**config.mk**
```make
export PLATFORM = asap7
export DESIGN_NAME = free_list_flat
export DESIGN_NICKNAME = d
export VERILOG_FILES = /design/src/rtl/free_list_if.sv /design/src/rtl/free_list.sv /design/src/flat_wrapper.sv
export SDC_FILE = /design/constraint.sdc
export NUM_CORES = 1
export LEC_CHECK = 0
export BUFFER_PORTS_ARGS = -buffer_cell BUFx2_ASAP7_75t_R
export CORE_UTILIZATION = 52
export CORNER = TC
export CTS_BUF_LIST = BUFx8_ASAP7_75t_R
export DETAILED_ROUTE_END_ITERATION = 12
export PLACE_DENSITY_LB_ADDON = 0.2
export SYNTH_ARGS = -nofsm -noshare
export SYNTH_HDL_FRONTEND = slang
export SYNTH_SLANG_ARGS = --single-unit
export TNS_END_PERCENT = 10
```
**constraint.sdc**
```tcl
# times in ps, capacitances in fF
create_clock -name clk -period 580 [get_ports clk]
set_input_delay 87 -clock clk [delete_from_list [all_inputs] [get_ports clk]]
set_output_delay 87 -clock clk [all_outputs]
set_load 2 [all_outputs]
```
**src/rtl/free_list_if.sv**
```systemverilog
// Dispatch/retire/recovery bundle between the rename stage and the free list.
interface free_list_if;
  logic [1:0]       haz_nDispatched;
  logic [1:0][5:0]  rob_retireTagOld;
  logic [1:0]       rob_nRetired;
  logic             br_fub_pred_wrong;
  logic [4:0]       bs_recov_fl_tail;
  logic [1:0][5:0]  fl_freeRegs;
  logic [5:0]       fl_availableRegs;
  logic [4:0]       fl_tail;
  logic [4:0]       head;
  logic [31:0][5:0] free;

  modport master (
    output haz_nDispatched, rob_retireTagOld, rob_nRetired,
           br_fub_pred_wrong, bs_recov_fl_tail,
    input  fl_freeRegs, fl_availableRegs, fl_tail, head, free
  );

  modport slave (
    input  haz_nDispatched, rob_retireTagOld, rob_nRetired,
           br_fub_pred_wrong, bs_recov_fl_tail,
    output fl_freeRegs, fl_availableRegs, fl_tail, head, free
  );
endinterface

```
**src/rtl/free_list.sv**
```systemverilog
// Circular free list of physical register tags: two allocations and two
// frees per cycle, with head restore from a branch checkpoint on mispredict.
module free_list (
  input  logic       clk,
  input  logic       reset,
  free_list_if.slave fl
);
  localparam int FL_SIZE  = 32;
  localparam int NUM_PHYS = 64;
  localparam int PTR_W    = $clog2(FL_SIZE);
  localparam int TAG_W    = $clog2(NUM_PHYS);
  localparam int CNT_W    = PTR_W + 1;

  logic [FL_SIZE-1:0][TAG_W-1:0] freeMem;
  logic [PTR_W-1:0]              headPtr;
  logic [PTR_W-1:0]              tailPtr;
  logic [CNT_W-1:0]              count;
  logic [PTR_W-1:0]              headNext1;
  logic [PTR_W-1:0]              tailNext1;
  logic [PTR_W-1:0]              recovDist;

  // Pointer arithmetic wraps naturally at the 5-bit width (modulo 32).
  assign headNext1 = headPtr + PTR_W'(1);
  assign tailNext1 = tailPtr + PTR_W'(1);
  // Entries handed out since the checkpoint; zero means nothing to give back.
  assign recovDist = headPtr - fl.bs_recov_fl_tail;

  // Storage, pointers and occupancy; reset wins over every other action.
  always_ff @(posedge clk) begin
    if (reset) begin
      for (int i = 0; i < FL_SIZE; i++) begin
        freeMem[i] <= TAG_W'(FL_SIZE + i);
      end
      headPtr <= '0;
      tailPtr <= '0;
      count   <= CNT_W'(FL_SIZE);
    end else begin
      if (fl.rob_nRetired >= 2'd1) freeMem[tailPtr]   <= fl.rob_retireTagOld[0];
      if (fl.rob_nRetired == 2'd2) freeMem[tailNext1] <= fl.rob_retireTagOld[1];
      tailPtr <= tailPtr + PTR_W'(fl.rob_nRetired);
      if (fl.br_fub_pred_wrong) begin
        // Dispatch is squashed this cycle; wrong-path tags return to the list.
        headPtr <= fl.bs_recov_fl_tail;
        count   <= count + CNT_W'(recovDist) + CNT_W'(fl.rob_nRetired);
      end else begin
        headPtr <= headPtr + PTR_W'(fl.haz_nDispatched);
        count   <= count - CNT_W'(fl.haz_nDispatched) + CNT_W'(fl.rob_nRetired);
      end
    end
  end

  // Allocation candidates are read from pre-write storage, so no same-cycle bypass.
  always_comb begin
    fl.fl_freeRegs[0]   = freeMem[headPtr];
    fl.fl_freeRegs[1]   = freeMem[headNext1];
    fl.fl_availableRegs = count;
    fl.fl_tail          = tailPtr;
    fl.head             = headPtr;
    fl.free             = freeMem;
  end
endmodule

```
**src/flat_wrapper.sv**
```systemverilog
// flat-port wrapper written by rule: the top's interface ports become plain ports
module free_list_flat 
  (clk, reset, fl_haz_nDispatched, fl_rob_retireTagOld, fl_rob_nRetired, fl_br_fub_pred_wrong, fl_bs_recov_fl_tail, fl_fl_freeRegs, fl_fl_availableRegs, fl_fl_tail, fl_head, fl_free);
  free_list_if fl_i ();
  input  logic clk;
  input  logic reset;
  input wire logic [$bits(fl_i.haz_nDispatched)-1:0] fl_haz_nDispatched;
  input wire logic [$bits(fl_i.rob_retireTagOld)-1:0] fl_rob_retireTagOld;
  input wire logic [$bits(fl_i.rob_nRetired)-1:0] fl_rob_nRetired;
  input wire logic [$bits(fl_i.br_fub_pred_wrong)-1:0] fl_br_fub_pred_wrong;
  input wire logic [$bits(fl_i.bs_recov_fl_tail)-1:0] fl_bs_recov_fl_tail;
  output wire logic [$bits(fl_i.fl_freeRegs)-1:0] fl_fl_freeRegs;
  output wire logic [$bits(fl_i.fl_availableRegs)-1:0] fl_fl_availableRegs;
  output wire logic [$bits(fl_i.fl_tail)-1:0] fl_fl_tail;
  output wire logic [$bits(fl_i.head)-1:0] fl_head;
  output wire logic [$bits(fl_i.free)-1:0] fl_free;
  assign fl_i.haz_nDispatched = fl_haz_nDispatched;
  assign fl_i.rob_retireTagOld = fl_rob_retireTagOld;
  assign fl_i.rob_nRetired = fl_rob_nRetired;
  assign fl_i.br_fub_pred_wrong = fl_br_fub_pred_wrong;
  assign fl_i.bs_recov_fl_tail = fl_bs_recov_fl_tail;
  assign fl_fl_freeRegs = fl_i.fl_freeRegs;
  assign fl_fl_availableRegs = fl_i.fl_availableRegs;
  assign fl_fl_tail = fl_i.fl_tail;
  assign fl_head = fl_i.head;
  assign fl_free = fl_i.free;
  free_list u_core (.clk(clk), .reset(reset), .fl(fl_i));
endmodule
```
==> results.md, run 1 <==
- A synthesized cell averages 0.117 um^2.
- Global routing used 16.8% of the available tracks.
- The unique cell type count in the Yosys netlist is 42.
- The antenna diode count is 0.
- The final hold violation count is 0.
- Once the floorplan was initialized, standard cells occupied 52.6% of the core.
- In this run the worst path has a maximum fanout of 72.
- Across the routed clock network, the largest skew measured is 7.67 ps.
- In this run, CTS created clock tree buffers numbering 28.
- The final reports fail on setup timing.
- Data on the critical path is required at its endpoint by 493 ps.
- The flow ran to the end, but the final reports show violations.
- In this run the most critical hold path is launched from fl_bs_recov_fl_tail[2].
- Across all setup checks in the final design, the least slack found is -2.17 ps.
- During placement, the flow inserted port buffers numbering 243.
- Clock-pin slew was measured on the worst setup and hold paths at 15 ps.
- The area added between synthesis and finish is 9.52%.
- The height of the chip is 22.5 um.
- The post-route cell area is 238 um^2.
- The sequential share of power is 36.7%.
- After synthesis, the cell types taking the most area are DFFHQNx1_ASAP7_75t_R (28%), OA211x2_ASAP7_75t_R (10%), AO221x1_ASAP7_75t_R (9.9%).
- The clock net in this run drives a total of 208 sinks.
- The count of unresolved DRC violations after routing is 0.
- The placed instance count is 2117.
- The logic gate share of total power is 32.4%.
- The cell-internal power is 0.887 mW.
- From left edge to right edge, the die measures 22.5 um.
- Of the total power, the clock network draws 30.9%.
- The arrival time reported for the critical path endpoint is 495 ps.
- The finished layout holds 2175 standard cells, fillers aside.
- After the first detailed-routing iteration, the DRC count stood at 831.
- The cell chosen for the clock root is BUFx8_ASAP7_75t_R.
- The summed negative setup slack over all endpoints is -2.20 ps.
- No sink is reached through more buffers than the 3 on the longest clock path.
- The worst setup path is of the register to output pin kind.
- The worst setup path is captured at an output pin.
- Counting flops and latches in the post-synthesis netlist gives 208.
- The total core area is 413 um^2.
- The placer congestion estimate is 0.633.
- The mean number of vias per cell is 9.04.
- The pre-CTS setup slack is 63.2 ps.
- The commonest cells after synthesis are INVx1_ASAP7_75t_R (259), AO21x1_ASAP7_75t_R (214), DFFHQNx1_ASAP7_75t_R (208).
- The commonest register cell after synthesis is DFFHQNx1_ASAP7_75t_R.
- The endpoint identified for the worst register-to-register timing path is u_core.fl.fl_availableRegs[5]$_SDFF_PP1_.
- The number of max-cap violations is 0.
- The number of hold buffers added after CTS was 0.
- The net switching power of the design is 0.428 mW.
- The startpoint identified for the worst register-to-register timing path is u_core.fl.head[0]$_SDFF_PP0_.
- Summed over all layers, the global routing overflow is 0.
- The register-to-register setup slack is 68 ps.
- Once detailed placement completed, the half-perimeter wirelength came to 5270 um.
- The setup violation total in the final timing report is 2.
- For this run, the post-layout net count is 2038.
- The number of global-route vias before repair is 16513.
- Detailed routing inserted a total of 19657 vias.
- For the worst flop-to-flop path, the logic depth is 11.
- For this design the static power due to leakage is 223 nW.
- The overall power of the completed layout is 1.32 mW.
- For this design the top-level I/O count stands at 244.
- The wire length of the first global-routing pass is 10400 um.
- In this run switching power makes up 32.6% of total power.
- In the post-synthesis netlist, the cell with the most instances is INVx1_ASAP7_75t_R.
- Summed over all instances, the cell type with the most area after synthesis is DFFHQNx1_ASAP7_75t_R.
- The die covers 504 um^2.
- In this run the biggest area consumer among cell types represents 27.9% of the synthesized area.
- The number of nets with antenna violations after detailed routing is 0.
- Summing the sequential cell areas from Yosys gives 27.9% of the chip area.
- The source-to-sink clock delay at the later pin of the worst-skew pair is 90 ps.
- The tightest min-delay check is of the primary input to register type.
- The number of rows in the core area is 75.
- Summing every instance area after synthesis gives 218 um^2.
- The clock tree from TritonCTS is done.
- The transition time at the pin with the least slew margin is 284 ps.
- For this run, the number of Yosys warnings is 1.
- The minimum clock period is 582 ps.
- IR analysis of the VDD net gives a maximum drop of 2.86 mV.
- The achievable clock frequency is 1720 MHz.
- The normalized max-slew margin is 11.4%.
- In this run the power density over the cells is 5520 nW/um^2.
- After detailed placement, the total cell area comes to 230 um^2.
- Fill cells in the final layout number 2304.
- The element type at the critical path start is a register.
- The path with the worst hold slack has its endpoint at u_core.fl.head[2]$_SDFF_PP0_.
- The total wire length is 7390 um.
- In the synthesized netlist, the number of instances is 1865.
- The pre-antenna-repair detailed-routing pass consisted of 5 iterations.
- Entering global routing, the biggest net connects 139 pins.
- After layout, the worst path uses 100% of the clock period.
- The net count of the mapped netlist is 1900.
- The number of stages on the worst hold path is 2.
- CTS built an H-tree with a depth of 1.
- The mean routed wirelength per cell is 3.40 um.
- Cells with a size suffix above 1 make up 36.7% of the layout.
- The share of flip-flops with an asynchronous set or reset after synthesis is 0%.
- The number of max-slew violations in the final report came to 0.
## layer usage
metal | vias up | track usage (%) | routed length (um)
M5 | 2 | 2.95 | 238
M3 | 2245 | 33.0 | 3410
M7 | - | 0 | 0
M6 | 0 | 0 | 0
M4 | 287 | 6.91 | 1380
M1 | 6873 | - | -
M2 | 10250 | 39.2 | 2360
## cell usage in the layout (no fill, tap or decap), types with 3 or more instances in the layout
cell and n:
AND2x2_ASAP7_75t_R 108, AND2x4_ASAP7_75t_R 3, AND3x1_ASAP7_75t_R 45, AO21x1_ASAP7_75t_R 214, AO221x1_ASAP7_75t_R 148, AO222x2_ASAP7_75t_R 7, AO22x1_ASAP7_75t_R 4, AO32x1_ASAP7_75t_R 7
AOI211x1_ASAP7_75t_R 33, AOI21x1_ASAP7_75t_R 8, AOI22x1_ASAP7_75t_R 7, BUFx2_ASAP7_75t_R 242, BUFx3_ASAP7_75t_R 13, BUFx6f_ASAP7_75t_R 5, BUFx8_ASAP7_75t_R 38, DFFHQNx1_ASAP7_75t_R 205
FAx1_ASAP7_75t_R 11, INVx1_ASAP7_75t_R 258, INVx2_ASAP7_75t_R 16, INVx3_ASAP7_75t_R 3, NAND2x1_ASAP7_75t_R 144, NOR2x1_ASAP7_75t_R 109, OA211x2_ASAP7_75t_R 191, OA21x2_ASAP7_75t_R 37
OA222x2_ASAP7_75t_R 9, OA22x2_ASAP7_75t_R 3, OAI21x1_ASAP7_75t_R 15, OAI22x1_ASAP7_75t_R 5, OR2x2_ASAP7_75t_R 25, OR3x1_ASAP7_75t_R 54, OR4x1_ASAP7_75t_R 9, XNOR2x2_ASAP7_75t_R 19
XOR2x2_ASAP7_75t_R 6
## cell type report
class	count	area [um^2]	area share, %
clock buffers	38	6.65	2.79
clock inverters	14	1.12	0.471
inverters	264	11.7	4.90
multi-input cells	1236	133	56.0
flip-flops and latches	208	60.7	25.5
well taps	150	4.37	1.84
repair buffers	265	20.4	8.55
## power groups by stage
stage	clock network (mW)	logic, mW	registers (mW)
6_report	0.406	0.426	0.483
4_1_cts	0.403	0.419	0.484
5_1_grt	0.418	0.441	0.484
2_1_floorplan	0	0.365	0.483
3_3_place_gp	0	0.415	0.497
3_5_place_dp	0	0.418	0.497
## per-stage QoR
stage | utilization (%) | hold WS, ps
floorplan | - | 68.3
global placement | 55.6 | 69.3
detailed placement | 55.6 | 69.1
CTS | 57.5 | 31.2
global route | 57.6 | 31.3
finish | 57.6 | 33.9
## timing repair
action / CTS / global route
endpoints found under the setup margin: 5 / 10
gates resized for setup: 2 / 4
gates cloned: 0 / 0
pin swaps: 0 / 0
setup buffers: 0 / 6
## state kept, by name, indices dropped and copies added (netlist names)
register,flops
u_core.fl.free,192
u_core.fl.head,5
u_core.fl.fl_availableRegs,6
u_core.fl.fl_tail,5
## cells by family (layout without fill, tap and decap cells)
family          Yosys count  count (layout)  share of synthesized area (%)
buf+inv                 421             581                           10.8
flops                   208             208                           27.9
compound gates          693             693                           37.7
fa+ha+maj                13              13                           1.15
xor+xnor                 27              27                           2.00
simple gates            503             503                           20.4
## worst max-delay path: stages, from the launching register on
cell                  delay (ps)
DFFHQNx3_ASAP7_75t_R          87
BUFx12f_ASAP7_75t_R           33
BUFx12f_ASAP7_75t_R           50
NAND2x1_ASAP7_75t_R           14
OA211x2_ASAP7_75t_R           28
INVx1_ASAP7_75t_R              7
OA211x2_ASAP7_75t_R           34
OR3x1_ASAP7_75t_R             31
OA211x2_ASAP7_75t_R           38
NOR2x1_ASAP7_75t_R            12
BUFx2_ASAP7_75t_R             22
## how the worst max path moves through the flow
stage	start	to	slack (ps)	depth (start not counted)
floorplan	u_core.fl.head[0]$_SDFF_PP0_	u_core.fl.fl_availableRegs[5]$_SDFF_PP1_	15	14
global placement	fl_bs_recov_fl_tail[0]	u_core.fl.fl_availableRegs[5]$_SDFF_PP1_	75	12
detailed placement	fl_bs_recov_fl_tail[0]	u_core.fl.fl_availableRegs[5]$_SDFF_PP1_	63	12
CTS	u_core.fl.head[0]$_SDFF_PP0_	fl_fl_freeRegs[8]	0.0005	9
global route	u_core.fl.head[0]$_SDFF_PP0_	fl_fl_freeRegs[8]	-0.3	9
finish	u_core.fl.head[1]$_SDFF_PP0_	fl_fl_freeRegs[5]	-2	10
No activity file was read; power rests on OpenSTA's default activity.
==> inputs of run 2 (changes only) <==
ABC_AREA = 1   (was unset)
CORE_ASPECT_RATIO = 1.5   (was unset)
==> run 2 against run 1 <==
Against the previous run:
- the run now ends clean
- non-clock buffer count unchanged
- critical path depth fell by 1
- final cell count fell by 2.9%
- clock skew is 2.9 ps lower
- sequential share of layout area grew 0.52 points
- critical path type unchanged
- critical endpoint is now fl_fl_freeRegs[1]
==> results.md, run 2 <==
- The placed instance count is 2071 (was 2117).
- The antenna diode count is 0 (unchanged).
- The largest voltage drop on the vdd net was 5.01 mV (was 2.86 mV).
- The wire length of the first global-routing pass is 10300 um (was 10400 um).
- The summed instance area of the synthesized netlist was 213 um^2 (was 218 um^2).
- The clock tree from TritonCTS is done (unchanged).
- The height of the chip is 26.8 um (was 22.5 um).
- The die span in x is 18.5 um (was 22.5 um).
- The net switching power of the design is 0.407 mW (was 0.428 mW).
- The share of flip-flops with an asynchronous set or reset after synthesis is 0% (unchanged).
- The fraction of layout instances using a drive strength above 1 came to 31.1% (was 36.7%).
- The number of H-tree levels is 1 (unchanged).
- The final hold violation count is 0 (unchanged).
- The most frequent standard cell in the layout excluding fill and tap cells is INVx1_ASAP7_75t_R (unchanged).
- The flop and latch count out of synthesis is 208 (unchanged).
- The minimum clock period is 577 ps (was 582 ps).
- The kind of critical path is register to output pin (unchanged).
- The HPWL after detailed placement is 5310 um (was 5270 um).
- The path type of the worst min-delay path is primary input to register (unchanged).
- The share of the core filled with cells is 57.7% (was 57.6%).
- The net count of the mapped netlist is 1803 (was 1900).
- The overall routing resource usage is 16.9% (was 16.8%).
- The part of the cycle the worst path needs was 99.5% (was 100%).
- The element type at the critical path start is a register (unchanged).
- The clock-pin slew of the registers on the worst-case setup and hold paths was 17 ps (was 15 ps).
- The clock share of power is 27.9% (was 30.9%).
- The source-to-sink clock delay at the later pin of the worst-skew pair is 84 ps (was 90 ps).
- The clock sink count is 208 (unchanged).
- Setup repair after global routing could not meet its margin everywhere.
- The effective utilization at floorplan was 52.8% (was 52.6%).
- Status: finished clean (was finished, violations left).
- The cell area after placement was 227 um^2 (was 230 um^2).
- The required time of the critical path came to 493 ps (about the same).
- The number of cells in the finished layout apart from fillers was 2111 (was 2175).
- The placer congestion estimate is 0.663 (was 0.633).
- The mean routed wirelength per cell was 3.46 um (was 3.40 um).
- The average cell area after synthesis is 0.121 um^2 (was 0.117 um^2).
- The top cell type's share of synthesized area came to 28.4% (was 27.9%).
- The leakage dissipation is 211 nW (was 223 nW).
- The count of unresolved DRC violations after routing is 0 (unchanged).
- The number of nets in the final layout is 1951 (was 2038).
- The library cell with the highest instance count after synthesis is INVx1_ASAP7_75t_R (unchanged).
- The overall power of the completed layout came to 1.21 mW (was 1.32 mW).
- The number of max-cap violations is 0 (unchanged).
- The cell chosen for the clock root is BUFx8_ASAP7_75t_R (unchanged).
- The share of synthesized area occupied by flip-flops and latches came to 28.4% (was 27.9%).
- The area added between synthesis and finish is 9.29% (was 9.52%).
- The switching power share of the total was 33.6% (was 32.6%).
- Post-synth top cells: INVx1_ASAP7_75t_R (263), DFFHQNx1_ASAP7_75t_R (208), AO22x1_ASAP7_75t_R (137) (was INVx1_ASAP7_75t_R (259), AO21x1_ASAP7_75t_R (214), DFFHQNx1_ASAP7_75t_R (208)).
- The number of rows in the core area is 91 (was 75).
- The worst setup skew after layout is 4.79 ps (was 7.67 ps).
- The setup violation total in the final timing report is 0 (was 2).
- The total core area is 405 um^2 (was 413 um^2).
- The port buffer count came to 243 (unchanged).
- The ratio of total power to cell area came to 5210 nW/um^2 (was 5520 nW/um^2).
- The number of detailed-route iterations in the first pass was 5 (unchanged).
- The count of pins on the block boundary is 244 (unchanged).
- The total number of vias came to 19073 (was 19657).
- Commonest cells after routing, fill and taps aside: INVx1_ASAP7_75t_R (269), BUFx2_ASAP7_75t_R (242), DFFHQNx1_ASAP7_75t_R (207), AO22x1_ASAP7_75t_R (137), AO21x1_ASAP7_75t_R (135) (was INVx1_ASAP7_75t_R (258), BUFx2_ASAP7_75t_R (242), AO21x1_ASAP7_75t_R (214), DFFHQNx1_ASAP7_75t_R (205), OA211x2_ASAP7_75t_R (191)).
- The normalized max-slew margin came to 37.9% (was 11.4%).
- The number of warnings printed during yosys synthesis is 1 (unchanged).
- The number of flip-flops under the largest register name was 192 (unchanged).
- The area of the die is 497 um^2 (was 504 um^2).
- The unique cell type count in the Yosys netlist is 39 (was 42).
- The cell-internal power is 0.807 mW (was 0.887 mW).
- The arrival time reported for the critical path endpoint came to 490 ps (was 495 ps).
- Leading cell types by total area after synthesis: DFFHQNx1_ASAP7_75t_R (28%), AO22x1_ASAP7_75t_R (8.4%), OA21x2_ASAP7_75t_R (5.7%) (was DFFHQNx1_ASAP7_75t_R (28%), OA211x2_ASAP7_75t_R (10%), AO221x1_ASAP7_75t_R (9.9%)).
- The number of max-slew violations in the final report is 0 (unchanged).
- The maximum net fanout on the critical path is 40 (was 72).
- The post-route cell area is 233 um^2 (was 238 um^2).
- The maximum number of pins on one net before global-route repair came to 84 (was 139).
- The worst hold slack across all endpoints is 33.1 ps (was 33.9 ps).
- The sequential share of power is 38.5% (was 36.7%).
- The clock buffer count from CTS is 25 (was 28).
- The initial DRC count came to 614 (was 831).
- The deepest clock path buffer count is 3 (unchanged).
- The logic gate share of total power is 33.6% (was 32.4%).
- The number of cells produced by synthesis is 1768 (was 1865).
- The endpoint type of the worst setup path was an output pin (unchanged).
- The mean number of vias per cell came to 9.04 (about the same).
- The commonest register cell after synthesis is DFFHQNx1_ASAP7_75t_R (unchanged).
- The total wire length is 7300 um (was 7390 um).
- The transition time at the pin with the least slew margin is 199 ps (was 284 ps).
- The number of global-route vias before repair is 16328 (was 16513).
- The leftover overflow at the end of global routing is 0 (unchanged).
- The achievable clock frequency came to 1730 MHz (was 1720 MHz).
- The post-synthesis cell type with the largest combined area was DFFHQNx1_ASAP7_75t_R (unchanged).
- The number of hold-repair buffers added at the cts stage is 0 (unchanged).
- The number of nets with antenna violations after detailed routing is 0 (unchanged).
-- run 2: cell types whose count changed in the layout (fill, tap and decap cells not counted), sizes merged, moves of 62 or more --
cell / delta
AO22: +133
AO221: -62
OA21: +82
AO21: -80
OA211: -179
NAND2: -65
-- run 2: per-stage QoR --
step	TNS [ps]	worst slack (ps)
floorplan	0	89.8
global placement	0	93.2
detailed placement	0	89.8
CTS	0	3.26
global route	-3.38	-3.38
finish	0	3.12
-- run 2: area by class of cell --
cell class | count | area [um^2]
clock inverters | 9 | 0.408
well taps | 182 | 5.31
repair buffers | 265 | 20.1
clock buffers | 31 | 5.42
inverters | 280 | 12.8
flip-flops and latches | 208 | 60.7
fillers | 2225 | 171
multi-input cells | 1136 | 129
-- run 2: logic make-up (layout without fill, tap and decap cells) --
family	count (synthesis)	count (layout)	synth area share [%]
AO/OA/AOI/OAI	688	688	39.3
XOR/XNOR	24	24	1.80
AND/OR/NAND/NOR	413	413	18.1
adder cells (fa/ha/maj)	11	11	1.05
buffers and inverters	424	585	11.4
flip-flops	208	208	28.4
-- run 2: routing by layer --
layer / GRT usage (%) / wire length, um
M4: 4.67 / 1130
M2: 36.4 / 2190
M5: 5.28 / 366
M7: 0.0222 / 0
M6: 0 / 0
M3: 35.5 / 3620
-- run 2: what timing repair did --
item / 4_1_cts / 5_1_grt
setup endpoints to repair: 0 / 8
setup buffers: 0 / 0
resized for setup: 0 / 4
-- run 2: power by group through the flow --
stage	combinational, mW	sequential [mW]	clock (mW)
2_1_floorplan	0.347	0.471	0
3_3_place_gp	0.398	0.481	0
3_5_place_dp	0.401	0.481	0
4_1_cts	0.402	0.468	0.337
5_1_grt	0.420	0.468	0.351
6_report	0.408	0.468	0.339
-- run 2: final timing paths --
path | cells past startpoint | from | to | slack [ps]
min | 2 | reset | u_core.fl.free[141]$_SDFF_PP0_ | 33
max reg2reg | 10 | u_core.fl.head[0]$_SDFF_PP0_ | u_core.fl.fl_availableRegs[3]$_SDFF_PP0_ | 128
max | 9 | u_core.fl.head[0]$_SDFF_PP0_ | fl_fl_freeRegs[1] | 3
min reg2reg | 1 | u_core.fl.free[147]$_SDFF_PP1_ | u_core.fl.free[147]$_SDFF_PP1_ | 52
-- run 2: critical path, cell delays in order (launching register included) --
cell and delay (ps):
DFFHQNx1_ASAP7_75t_R 64, BUFx6f_ASAP7_75t_R 36, AND2x2_ASAP7_75t_R 69, BUFx6f_ASAP7_75t_R 53, AO22x1_ASAP7_75t_R 33, OA21x2_ASAP7_75t_R 23, OR3x1_ASAP7_75t_R 30, OR2x2_ASAP7_75t_R 26
OA21x2_ASAP7_75t_R 19, BUFx2_ASAP7_75t_R 22
==> inputs of run 3 (changes only) <==
BUFFER_PORTS_ARGS = -buffer_cell BUFx4_ASAP7_75t_R   (was -buffer_cell BUFx2_ASAP7_75t_R)
==> run 3 against run 2 <==
Against the previous run:
- clock power down 4%
- first-iteration DRC count down 9.6%
- design area up 2.8%
- die area unchanged
- global-route usage down 0.096 points
- clock skew up 1.0 ps
- setup slack better by 6.5 ps
- via count down 0.44%
- core utilization up 1.6 points
- register-to-register slack worse by 19 ps
- critical endpoint is now fl_fl_freeRegs[6]
- maximum frequency up 1.1%
==> results.md, run 3 (synthesis results as in run 2) <==
- The count of pins on the block boundary is 244 (unchanged).
- The share of the core filled with cells is 59.3% (was 57.7%).
- The wire length of the first global-routing pass was 10200 um (was 10300 um).
- The HPWL after detailed placement is 5270 um (was 5310 um).
- The count of unresolved DRC violations after routing is 0 (unchanged).
- The achievable clock frequency is 1750 MHz (was 1730 MHz).
- The number of global-route vias before repair is 16146 (was 16328).
- The most frequent standard cell in the layout excluding fill and tap cells is INVx1_ASAP7_75t_R (unchanged).
- The overall routing resource usage is 16.8% (was 16.9%).
- The number of flip-flops under the largest register name is 192 (unchanged).
- The worst setup skew after layout is 5.83 ps (was 4.79 ps).
- The cell-internal power is 0.810 mW (was 0.807 mW).
- Status: finished clean (unchanged).
- The launching instance or port of the critical path is u_core.fl.head[1]$_SDFF_PP0_ (was u_core.fl.head[0]$_SDFF_PP0_).
- In this run the top signal layer used is M5.
- The number of max-cap violations is 0 (unchanged).
- The start point of the worst min-delay path is fl_br_fub_pred_wrong (was reset).
- The total core area is 405 um^2 (unchanged).
- The number of nets with antenna violations after detailed routing is 0 (unchanged).
- Unrepaired setup endpoints after global routing: false (was true).
- The largest voltage drop on the vdd net came to 4.28 mV (was 5.01 mV).
- The buffers inserted during post-CTS setup optimization came to 0 (unchanged).
- The port buffer count is 243 (unchanged).
- The net switching power of the design is 0.406 mW (was 0.407 mW).
- The mean routed wirelength per cell came to 3.45 um (was 3.46 um).
- The number of hold-repair buffers added at the cts stage is 0 (unchanged).
- The number of rows in the core area came to 91 (unchanged).
- The critical register-to-register path startpoint is u_core.fl.head[0]$_SDFF_PP0_ (unchanged).
- The area of the die was 497 um^2 (unchanged).
- The fraction of layout instances using a drive strength above 1 is 31.1% (about the same).
- The summed negative setup slack over all endpoints is 0 ps (unchanged).
- The post-route cell area is 240 um^2 (was 233 um^2).
- The logic gate share of total power is 34.6% (was 33.6%).
- The transition time at the pin with the least slew margin is 299 ps (was 199 ps).
- The number of max-slew violations in the final report is 0 (unchanged).
- Commonest cells after routing, fill and taps aside: INVx1_ASAP7_75t_R (268), BUFx4_ASAP7_75t_R (244), DFFHQNx1_ASAP7_75t_R (206), AO22x1_ASAP7_75t_R (137), AO21x1_ASAP7_75t_R (135) (was INVx1_ASAP7_75t_R (269), BUFx2_ASAP7_75t_R (242), DFFHQNx1_ASAP7_75t_R (207), AO22x1_ASAP7_75t_R (137), AO21x1_ASAP7_75t_R (135)).
- The clock sink count came to 208 (unchanged).
- The cell area after placement is 234 um^2 (was 227 um^2).
- The endpoint type of the worst setup path is an output pin (unchanged).
- The antenna diode count is 0 (unchanged).
- The total number of vias is 18990 (was 19073).
- The placed instance count is 2070 (was 2071).
- The normalized max-slew margin is 6.42% (was 37.9%).
- The M3 wire length is 3590 um (was 3620 um).
- The effective utilization at floorplan is 52.8% (unchanged).
- The maximum number of pins on one net before global-route repair was 84 (unchanged).
- The sequential share of power is 38.5% (about the same).
- The height of the chip is 26.8 um (unchanged).
- The initial DRC count was 555 (was 614).
- The ratio of total power to cell area is 5070 nW/um^2 (was 5210 nW/um^2).
- The path type of the worst min-delay path is primary input to register (unchanged).
- The clock buffer count from CTS is 25 (unchanged).
- The required time of the critical path is 493 ps (about the same).
- The clock share of power is 26.9% (was 27.9%).
- The part of the cycle the worst path needs came to 98.3% (was 99.5%).
- The leakage dissipation is 232 nW (was 211 nW).
- The worst hold slack across all endpoints is 31.8 ps (was 33.1 ps).
- The deepest clock path buffer count is 3 (unchanged).
- The clock-pin slew of the registers on the worst-case setup and hold paths was 17 ps (about the same).
- The number of detailed-route iterations in the first pass is 4 (was 5).
- The register-to-register setup slack was 109 ps (was 128 ps).
- The final hold violation count is 0 (unchanged).
- The clock tree from TritonCTS is done (unchanged).
- The cell chosen for the clock root is BUFx8_ASAP7_75t_R (unchanged).
- The setup violation total in the final timing report is 0 (unchanged).
- The maximum net fanout on the critical path is 14 (was 40).
- The placer congestion estimate is 0.646 (was 0.663).
- The number of cells in the finished layout apart from fillers is 2109 (was 2111).
- The M2 routed wirelength after detailed routing is 2220 um (was 2190 um).
- The number of H-tree levels came to 1 (unchanged).
- The die span in x is 18.5 um (unchanged).
- The arrival time reported for the critical path endpoint is 483 ps (was 490 ps).
- The area added between synthesis and finish is 12.3% (was 9.29%).
- The switching power share of the total came to 33.4% (was 33.6%).
- The detailed-routed wire length on M4 is 1120 um (was 1130 um).
- The kind of critical path is register to output pin (unchanged).
- The number of nets in the final layout was 1950 (was 1951).
- The minimum clock period is 570 ps (was 577 ps).
- The source-to-sink clock delay at the later pin of the worst-skew pair was 85 ps (was 84 ps).
- The element type at the critical path start is a register (unchanged).
- The leftover overflow at the end of global routing is 0 (unchanged).
- The mean number of vias per cell came to 9.00 (was 9.04).
- The total wire length is 7270 um (was 7300 um).
-- run 3: power by group through the flow --
| stage | Sequential (mW) | Clock, mW | Combinational (mW) |
|---|---|---|---|
| 2_1_floorplan | 0.471 | 0 | 0.347 |
| 3_3_place_gp | 0.481 | 0 | 0.411 |
| 3_5_place_dp | 0.481 | 0 | 0.414 |
| 4_1_cts | 0.468 | 0.325 | 0.415 |
| 5_1_grt | 0.468 | 0.340 | 0.432 |
| 6_report | 0.468 | 0.327 | 0.421 |
-- run 3: final timing paths --
kind,end,depth (start not counted)
worst min-delay path,u_core.fl.fl_availableRegs[1]$_SDFF_PP0_,2
worst min register to register,u_core.fl.free[157]$_SDFF_PP1_,1
worst max register to register,u_core.fl.fl_availableRegs[3]$_SDFF_PP0_,10
worst max-delay path,fl_fl_freeRegs[6],10
-- run 3: through the flow --
step	total power, mW	setup WS (ps)
final	1.22	9.66
after global routing	1.24	2.09
after CTS	1.21	3.71
after detailed placement	0.895	74.4
after global placement	0.892	84.7
after floorplan	0.818	89.8
-- run 3: area by class of cell --
cell class                 instances  area [um^2]
inverter                         280         12.8
clock buffer                      29         5.07
tap                              182         5.31
sequential                       208         60.7
fill                            2193          165
timing repair buffer             264         26.9
clock inverter                    10        0.481
multi-input combinational       1136          129
-- run 3: worst max-delay path, stage by stage, from the launching register on --
cell                  delay (ps)
DFFHQNx2_ASAP7_75t_R          81
BUFx3_ASAP7_75t_R             37
NOR2x1_ASAP7_75t_R            27
NAND2x1_ASAP7_75t_R           18
XOR2x2_ASAP7_75t_R            57
INVx1_ASAP7_75t_R             58
AO21x1_ASAP7_75t_R            39
AOI21x1_ASAP7_75t_R           15
OAI21x1_ASAP7_75t_R           13
NAND2x1_ASAP7_75t_R           18
BUFx4_ASAP7_75t_R             29
-- run 3: per-layer routing --
| layer | vias up | track usage, % |
|---|---|---|
| M5 | 0 | 4.98 |
| M2 | 10217 | 36.4 |
| M3 | 1916 | 35.1 |
| M7 | - | 0 |
| M4 | 326 | 5.00 |
| M6 | 0 | 0 |
| M1 | 6531 | - |
-- run 3: what timing repair did --
item / 4_1_cts / 5_1_grt
gates resized for setup: 3 / 5
setup endpoints to repair: 6 / 8
endpoints found under the hold margin: 0 / 0
